==> config.mk <==
export PLATFORM = asap7
export DESIGN_NAME = fsm_ctrl_multi
export DESIGN_NICKNAME = d
export VERILOG_FILES = /design/src/rtl/fsm_ctrl_pkg.sv /design/src/rtl/fsm_ctrl_ch.sv /design/src/rtl/fsm_ctrl_multi.sv
export SDC_FILE = /design/constraint.sdc
export NUM_CORES = 1
export LEC_CHECK = 0
export BUFFER_PORTS_ARGS = -buffer_cell BUFx2_ASAP7_75t_R
export CORE_MARGIN = 1
export CORE_UTILIZATION = 45
export CORNER = BC
export CTS_BUF_LIST = BUFx4_ASAP7_75t_R BUFx8_ASAP7_75t_R BUFx16f_ASAP7_75t_R
export DETAILED_ROUTE_END_ITERATION = 6
export GPL_TIMING_DRIVEN = 0
export HOLD_SLACK_MARGIN = 12.0
export PLACE_DENSITY = 0.66
export RECOVER_POWER = 25
export SETUP_SLACK_MARGIN = 50.0
export SYNTH_ARGS = -nofsm -noshare
export SYNTH_HDL_FRONTEND = slang
export SYNTH_SLANG_ARGS = --single-unit
export TNS_END_PERCENT = 5
==> constraint.sdc <==
# times in ps, capacitances in fF
create_clock -name clk -period 336 [get_ports clk]
set_input_delay 0 -clock clk [delete_from_list [all_inputs] [get_ports clk]]
set_output_delay 0 -clock clk [all_outputs]
set_load 2 [all_outputs]
==> src/rtl/fsm_ctrl_pkg.sv <==
// Shared state encodings for the multi-channel A/B/C controller.
package fsm_ctrl_pkg;

  typedef enum logic [1:0] {
    ST_A = 2'b00,
    ST_B = 2'b01,
    ST_C = 2'b10
  } st_t;

  localparam logic [1:0] ST_ILLEGAL = 2'b11;

  // Width of the per-channel dwell counter; covers TMO_CYC up to 2^16-1.
  localparam int unsigned DWELL_W = 16;

endpackage

==> src/rtl/fsm_ctrl_ch.sv <==
// One controller channel: A/B/C state, C-state dwell timeout, registered out1/tmo_flag.
module fsm_ctrl_ch
  import fsm_ctrl_pkg::*;
#(
  parameter int unsigned TMO_CYC = 16
) (
  input  logic clk,
  input  logic reset,
  input  logic enable,
  input  logic in1,
  input  logic in2,
  output st_t  state,
  output logic out1,
  output logic tmo_flag,
  output logic b_enter
);

  localparam logic [DWELL_W-1:0] TMO_LAST = DWELL_W'(TMO_CYC - 1);

  logic [DWELL_W-1:0] dwell;
  logic [1:0]         ii;

  assign ii = {in1, in2};

  // Same-edge B entry strobe so the shared counter moves with the state.
  always_comb begin
    b_enter = 1'b0;
    if (enable) begin
      case (state)
        ST_A:    b_enter = (ii == 2'b01);
        ST_C:    b_enter = (ii == 2'b10);
        default: b_enter = 1'b0;
      endcase
    end
  end

  always_ff @(posedge clk or posedge reset) begin
    if (reset) begin
      state    <= ST_A;
      dwell    <= '0;
      out1     <= 1'b0;
      tmo_flag <= 1'b0;
    end else if (!enable) begin
      tmo_flag <= 1'b0;
    end else begin
      tmo_flag <= 1'b0;
      case (state)
        ST_A: begin
          dwell <= '0;
          if (ii == 2'b10) begin
            state <= ST_C;
            out1  <= 1'b0;
          end else if (ii == 2'b01) begin
            state <= ST_B;
            out1  <= 1'b1;
          end else begin
            out1  <= 1'b0;
          end
        end
        ST_B: begin
          dwell <= '0;
          if (ii == 2'b11) begin
            state <= ST_A;
            out1  <= 1'b0;
          end else begin
            out1  <= 1'b1;
          end
        end
        ST_C: begin
          // Exit to B wins over an expiring dwell in the same cycle.
          if (ii == 2'b10) begin
            state <= ST_B;
            out1  <= 1'b1;
            dwell <= '0;
          end else if (dwell == TMO_LAST) begin
            state    <= ST_A;
            out1     <= 1'b0;
            dwell    <= '0;
            tmo_flag <= 1'b1;
          end else begin
            out1  <= 1'b0;
            dwell <= dwell + 1'b1;
          end
        end
        default: begin
          state <= ST_A;
          out1  <= 1'b0;
          dwell <= '0;
        end
      endcase
    end
  end

endmodule

==> src/rtl/fsm_ctrl_multi.sv <==
// NUM_CH independent A/B/C controllers with a shared saturating B-entry counter.
// Define FSM_IN_SYNC_EN to put a 2-flop synchroniser on every in1/in2 bit.
module fsm_ctrl_multi
  import fsm_ctrl_pkg::*;
#(
  parameter int unsigned NUM_CH  = 4,
  parameter int unsigned TMO_CYC = 16,
  parameter int unsigned CNT_W   = 8
) (
  input  logic                clk,
  input  logic                reset,
  input  logic                enable,
  input  logic [NUM_CH-1:0]   in1,
  input  logic [NUM_CH-1:0]   in2,
  input  logic                cnt_clr,
  output logic [NUM_CH-1:0]   out1,
  output logic [2*NUM_CH-1:0] state_obs,
  output logic [NUM_CH-1:0]   tmo_flag,
  output logic [CNT_W-1:0]    b_entry_cnt
);

  localparam int unsigned SW = CNT_W + 5;

  logic [NUM_CH-1:0] in1_q;
  logic [NUM_CH-1:0] in2_q;
  logic [NUM_CH-1:0] b_enter;
  st_t               st [NUM_CH];
  logic [4:0]        n_ent;
  logic [SW-1:0]     sum;
  logic [CNT_W-1:0]  cnt_next;

`ifdef FSM_IN_SYNC_EN
  logic [NUM_CH-1:0] in1_m, in1_s, in2_m, in2_s;

  always_ff @(posedge clk or posedge reset) begin
    if (reset) begin
      in1_m <= '0;
      in1_s <= '0;
      in2_m <= '0;
      in2_s <= '0;
    end else begin
      in1_m <= in1;
      in1_s <= in1_m;
      in2_m <= in2;
      in2_s <= in2_m;
    end
  end

  assign in1_q = in1_s;
  assign in2_q = in2_s;
`else
  assign in1_q = in1;
  assign in2_q = in2;
`endif

  for (genvar k = 0; k < NUM_CH; k++) begin : g_ch
    fsm_ctrl_ch #(
      .TMO_CYC(TMO_CYC)
    ) u_ch (
      .clk     (clk),
      .reset   (reset),
      .enable  (enable),
      .in1     (in1_q[k]),
      .in2     (in2_q[k]),
      .state   (st[k]),
      .out1    (out1[k]),
      .tmo_flag(tmo_flag[k]),
      .b_enter (b_enter[k])
    );
    assign state_obs[2*k +: 2] = st[k];
  end

  always_comb begin
    n_ent = '0;
    for (int unsigned i = 0; i < NUM_CH; i++) begin
      n_ent = n_ent + 5'(b_enter[i]);
    end
  end

  // Widened add; any carry above CNT_W means the count pins at all-ones.
  always_comb begin
    sum = SW'(b_entry_cnt) + SW'(n_ent);
    if (sum[SW-1:CNT_W] != '0) cnt_next = '1;
    else                       cnt_next = sum[CNT_W-1:0];
  end

  always_ff @(posedge clk or posedge reset) begin
    if (reset)        b_entry_cnt <= '0;
    else if (cnt_clr) b_entry_cnt <= '0;
    else if (enable)  b_entry_cnt <= cnt_next;
  end

endmodule

# Yosys cells after proc, flatten, opt, wreduce, memory -nomap -nowiden
# Index checks and enable logic that the tools add are counted.
classes:
  n_reduce_logical: 10
  addsub: 8
  muxes: 83
  n_eq_ne: 36
ops:
  columns: ["cell", "count"]
  rows:
  - ["16-bit two-way mux", 12]
  - ["16-bit by 1-bit adder with 16-bit output (second input constant)", 4]
  - ["16-bit by 4-bit == test with 1-bit output (second input constant)", 4]
  - ["2-bit two-way mux", 20]
  - ["1-bit two-way mux", 36]
  - ["2-bit == test (second input constant)", 12]
  - ["8-bit two-way mux", 3]
  - ["3-bit by 1-bit inequality test with 1-bit output (second input constant)", 8]
  - ["2-bit case mux with 3 select lines", 4]
  - ["2-bit by 1-bit == test with 1-bit output (second input constant)", 8]
  - ["4-bit AND reduction", 4]
  - ["1-bit case mux with 3 select lines", 4]
  - ["8-bit by 4-bit adder with 9-bit output", 1]
  - ["2-bit zero test", 4]
  - ["2-bit by 1-bit inequality test with 1-bit output (second input constant)", 4]
  - ["1-bit case mux with 2 select lines", 4]
  - ["5-bit nonzero test", 1]
  - ["3-bit by 1-bit adder with 4-bit output", 1]
  - ["2-bit by 1-bit adder with 3-bit output", 1]
  - ["1-bit by 1-bit adder with 2-bit output", 1]
  - ["2-bit nonzero test", 1]
totals:
  word_cells: 154
  ff_bits: 88

# Logic depth before layout (Yosys ltp)
depth:
  ltp_word: 11
  ltp_mapped: 13

# Cells and area by module
# Synthesis repeated with hierarchy kept, for this count alone.
unflattened:
  cells_unflattened: 580
  area_unflattened_um2: 82.902
by_module_without_submodules:
  columns: ["mod", "area_per_inst_um2", "instances", "cells_per_inst"]
  rows:
  - ["fsm_ctrl_ch", 18.167, 4, 127]
  - ["fsm_ctrl_multi", 10.235, 1, 72]

# Worst setup path before layout
# No wires, ideal clock.
synth_path:
  path_kind: "reg-to-reg"
  from: "register g_ch[1].u_ch.state[0]"
  to: "register b_entry_cnt[2]"
  setup_ps: 14.6
  setup_slack_ps: -5.3
  synth_period_minus_slack_ps: 341.3
  path_stages_with_launch: 13
  t_arrival_ps: 326.7
  cell_sequence: "DFFASRHQNx1 > INVx2 > OR4x1 > AND2x2 > XOR2x2 > XNOR2x2 > AND2x2 > FAx1 > MAJx2 > OR5x1 > AND2x2 > AO221x1 > INVx2"
synth_between:
  elab_chain_cells: 11
synth_rtl:
  columns: ["element", "line", "text"]
  rows:
  - ["start, declared", "fsm_ctrl_ch.sv:12", "output st_t state,"]
  - ["start signal, assigned", "fsm_ctrl_ch.sv:39", "state <= ST_A;"]
  - ["start signal, assigned", "fsm_ctrl_ch.sv:51", "state <= ST_C;"]
  - ["start signal, assigned", "fsm_ctrl_ch.sv:54", "state <= ST_B;"]
  - ["2-bit == test / 2-bit zero test (equally long branches)", "fsm_ctrl_ch.sv:29", "case (state)"]
  - ["1-bit case mux with 2 select lines *", "fsm_ctrl_ch.sv:29", null]
  - ["1-bit two-way mux *", "fsm_ctrl_ch.sv:28", "if (enable) begin"]
  - ["1-bit by 1-bit adder with 2-bit output *", "fsm_ctrl_multi.sv:76", "n_ent = n_ent + 5'(b_enter[i]);"]
  - ["2-bit by 1-bit adder with 3-bit output *", "fsm_ctrl_multi.sv:76", null]
  - ["3-bit by 1-bit adder with 4-bit output *", "fsm_ctrl_multi.sv:76", null]
  - ["8-bit by 4-bit adder with 9-bit output *", "fsm_ctrl_multi.sv:82", "sum = SW'(b_entry_cnt) + SW'(n_ent);"]
  - ["5-bit nonzero test", "fsm_ctrl_multi.sv:83", "if (sum[SW-1:CNT_W] != '0) cnt_next = '1;"]
  - ["8-bit two-way mux *", "fsm_ctrl_multi.sv:83", null]
  - ["8-bit two-way mux *", "fsm_ctrl_multi.sv:90", "else if (enable) b_entry_cnt <= cnt_next;"]
  - ["8-bit two-way mux *", "fsm_ctrl_multi.sv:89", "else if (cnt_clr) b_entry_cnt <= '0;"]
  - ["end signal, assigned", "fsm_ctrl_multi.sv:90", null]
  - ["end, declared", "fsm_ctrl_multi.sv:19", "output logic [CNT_W-1:0] b_entry_cnt"]
# Mark *: on every way between the ends. The rest lies on a longest branch, timed or not. The select of a mux whose other input is x is not followed.
# A chain may end at the register's enable or synchronous reset.

# Final worst setup path
# Same ends and word-level chain as after synthesis.

==> impl_metrics.csv <==
group,metric,value,unit
run_status,status,"completed",
logic_synthesis,syn_inst,573,
grt,grt_first_pass_wirelength,2.66,mm
die,rows,48,
grt,grt_pass1_vias,5572,
logic_synthesis,ys.flop_type,"DFFASRHQNx1",
clock_tree,clk_path_buf_depth,2,
layout,multi_input_area,39.0,um2
timing,finalSetupTns,0,ps
timing,slew_violations,0,
clock_tree,clock-sinks,88,
critical_path,startpoint_type,"flop",
route,antenna_left,0,
route,avgRoutedWirePerCell,1.88,um
min_path,hp-class,"in2reg",
die,fp.coreArea,170,um2
timing,whs,17.6,ps
power_and_ir_drop,intPower,0.595,mW
power_and_ir_drop,p_sw,0.398,mW
timing,hold_viol,0,
clock_tree,cts_tree,"done",
grt,grt_use_total,0.0884,
route,post-route-drc-count,0,
route,drt-m2-wl,639,um
power_and_ir_drop,p_leak,45.5,nW
logic_synthesis,ys_types,36,
grt,grt_max_degree,37,
logic_synthesis,synth_area_leader_cell,"DFFASRHQNx1",
die,dieArea,230,um2
timing,max-slew-margin-rel,0.578,
logic_synthesis,yosys.area.top_type_share,0.429,
clock_tree,h-tree-depth,3,
route,finalWirelength,1.63,mm
critical_path,cp-end-kind,"flop",
layout,drive_above_1_share,0.319,
power_and_ir_drop,p_total,0.993,mW
clock_tree,cts_buffers,9,
power_and_ir_drop,vdd_drop_max,2820,uV
layout,final_util,0.549,
timing,rsz0062_at_grt,"true",
die,ios,36,
timing,fmax,3030,MHz
timing,fin_crit_sh,0.983,
layout,syn2layout_area_growth,19.9,%
layout,layout.nets,778,
grt,grt-ovfl-total,0,
critical_path,cp.required,372,ps
die,die_y,15.2,um
route,route.m3.wl,808,um
timing,tightest_slew,135,ps
critical_path,path_class,"reg2reg",
route,drt-pass1-iter-count,4,
placement,dpl.hpwl,1.11,mm
layout,fill_cells,914,
placement,gp_congestion,0.604,
clock_tree,cts-root-buf,"BUFx4",
die,die_w,15.2,um
clock_tree,clk_pin_slew,22,ps
critical_path,path_max_fanout,6,
timing,setup_viol,0,
die,start_util,0.458,
route,drt-vias-per-instance,7.08,
layout,seqCellArea,33.4,um2
timing,period_needed,330,ps
route,vias,6134,
logic_synthesis,synth-async-reset-ratio,1.00,
logic_synthesis,yosys_warnings,1,
placement,portBuffers,34,
logic_synthesis,netlist_area,77.8,um2
logic_synthesis,seq_area_frac_synth,0.429,
logic_synthesis,synth.avg_cell_area,0.136,um2
power_and_ir_drop,p_seq_frac,0.349,
logic_synthesis,ys_top_cells_by_count,"88 x DFFASRHQNx1, 68 x AO21x1, 55 x INVx1, 46 x OAI21x1, 34 x OA21x2",
power_and_ir_drop,switching_share,0.401,
timing,fin_skew,3.81,ps
clock_tree,insertion_delay,49,ps
critical_path,cp.arrival,366,ps
route,m4_length,148,um
power_and_ir_drop,pwr-share-clk,0.237,
flow_run,drv_cap,0,
logic_synthesis,yosysMostFrequentCell,"DFFASRHQNx1",
logic_synthesis,synth_seq_cells,88,
power_and_ir_drop,power.density,10600,mW/mm2
power_and_ir_drop,combinationalPowerShare,0.414,
route,drt-initial-drc-count,249,
layout,antenna_cells,0,
logic_synthesis,synth_area_leaders,"DFFASRHQNx1 43%, AO21x1 7.6%, OAI21x1 6.9%",
[registers in the layout, indices dropped and copies added, names as in the netlist]
name / flops
g_ch.u_ch.tmo_flag: 4
g_ch.u_ch.out1: 4
g_ch.u_ch.state: 8
g_ch.u_ch.dwell: 64
b_entry_cnt: 8
[cell families after synthesis]
family,Yosys count,synth area share
flip-flops,88,0.429
adder cells (fa/ha/maj),2,0.00431
AND/OR/NAND/NOR,199,0.237
other,1,0.000562
XOR/XNOR,10,0.0210
buffers and inverters,99,0.0729
AO/OA/AOI/OAI,174,0.235
[metrics by stage]
step / std cells / instance area [um2] / setup slack, ps
2_1_floorplan: 660 / 81.7 / 0.495
3_3_place_gp: 790 / 87.0 / -11.1
3_5_place_dp: 792 / 87.6 / -12.7
4_1_cts: 863 / 93.5 / -1.64
5_1_grt: 866 / 93.3 / -2.43
6_report: 866 / 93.3 / 5.70
[routing by layer]
| layer | track usage | part of all wire | vias to the layer above |
|---|---|---|---|
| M1 | - | - | 2294 |
| M2 | 0.211 | 0.39 | 3447 |
| M3 | 0.177 | 0.50 | 356 |
| M4 | 0.0210 | 0.091 | 37 |
| M5 | 0.0226 | 0.020 | 0 |
| M6 | 0 | 0 | 0 |
| M7 | 0 | 0 | - |
[worst max-delay path, cell delays in order, from the launching register on]
cell	delay, ps
DFFASRHQNx1	48
INVx2	13
OR4x1	34
AND2x2	21
XOR2x2	26
XNOR2x2	23
AND2x4	15
FAx1	18
MAJx2	26
OR5x1	42
AND2x2	22
AO221x1	22
INVx2	5
[power by group through the flow]
stage                     logic [mW]  registers (mW)  clock network, mW
after global routing           0.430           0.349              0.250
after global placement         0.364           0.359                  0
after detailed placement       0.371           0.359                  0
after floorplan                0.314           0.354                  0
after CTS                      0.409           0.346              0.239
final                          0.412           0.346              0.235
[cells in the final DEF (no fill, tap or decap), drive strengths merged, types with 20 or more instances in the layout]
cell type | netlist | layout
OR3 | 31 | 31
AND3 | 28 | 28
TIEHI | 1 | 88
OR2 | 20 | 20
OR4 | 31 | 31
BUF | 35 | 140
NAND2 | 29 | 29
AO21 | 68 | 68
OA21 | 34 | 34
INV | 64 | 69
OAI21 | 46 | 46
DFFASRHQN | 88 | 88
[layout make-up]
cell class / count / share of cell area
clock inverters: 5 / 0.00406
multi-input cells: 385 / 0.418
inverters: 64 / 0.0316
clock buffers: 11 / 0.0128
flip-flops and latches: 88 / 0.358
repair buffers: 94 / 0.0755
tie cells: 88 / 0.0413
well taps: 96 / 0.0300
plain buffers: 35 / 0.0292
[worst paths after layout]
check | start | endpoint | slack [ps] | cells past startpoint
setup / recovery | g_ch[1].u_ch.state[0]$_DFFE_PP0P_ | b_entry_cnt[2]$_DFFE_PP0P_ | 6 | 12
min in group asynchronous | reset | g_ch[2].u_ch.dwell[13]$_DFFE_PP0P_ | 26 | 7
hold / removal | enable | g_ch[3].u_ch.dwell[5]$_DFFE_PP0P_ | 18 | 5
hold reg to reg | g_ch[3].u_ch.dwell[13]$_DFFE_PP0P_ | g_ch[3].u_ch.dwell[13]$_DFFE_PP0P_ | 44 | 1
setup reg to reg | g_ch[1].u_ch.state[0]$_DFFE_PP0P_ | b_entry_cnt[2]$_DFFE_PP0P_ | 6 | 12
max in group asynchronous | reset | b_entry_cnt[2]$_DFFE_PP0P_ | 261 | 7
[timing repair]
action	in CTS	in global routing
gates resized for setup	5	1
hold buffers	45	0
setup endpoints to repair	16	17
pin swaps	44	40
setup buffers	10	3
hold endpoints to repair	126	0
(Power assumes the default switching activity.)
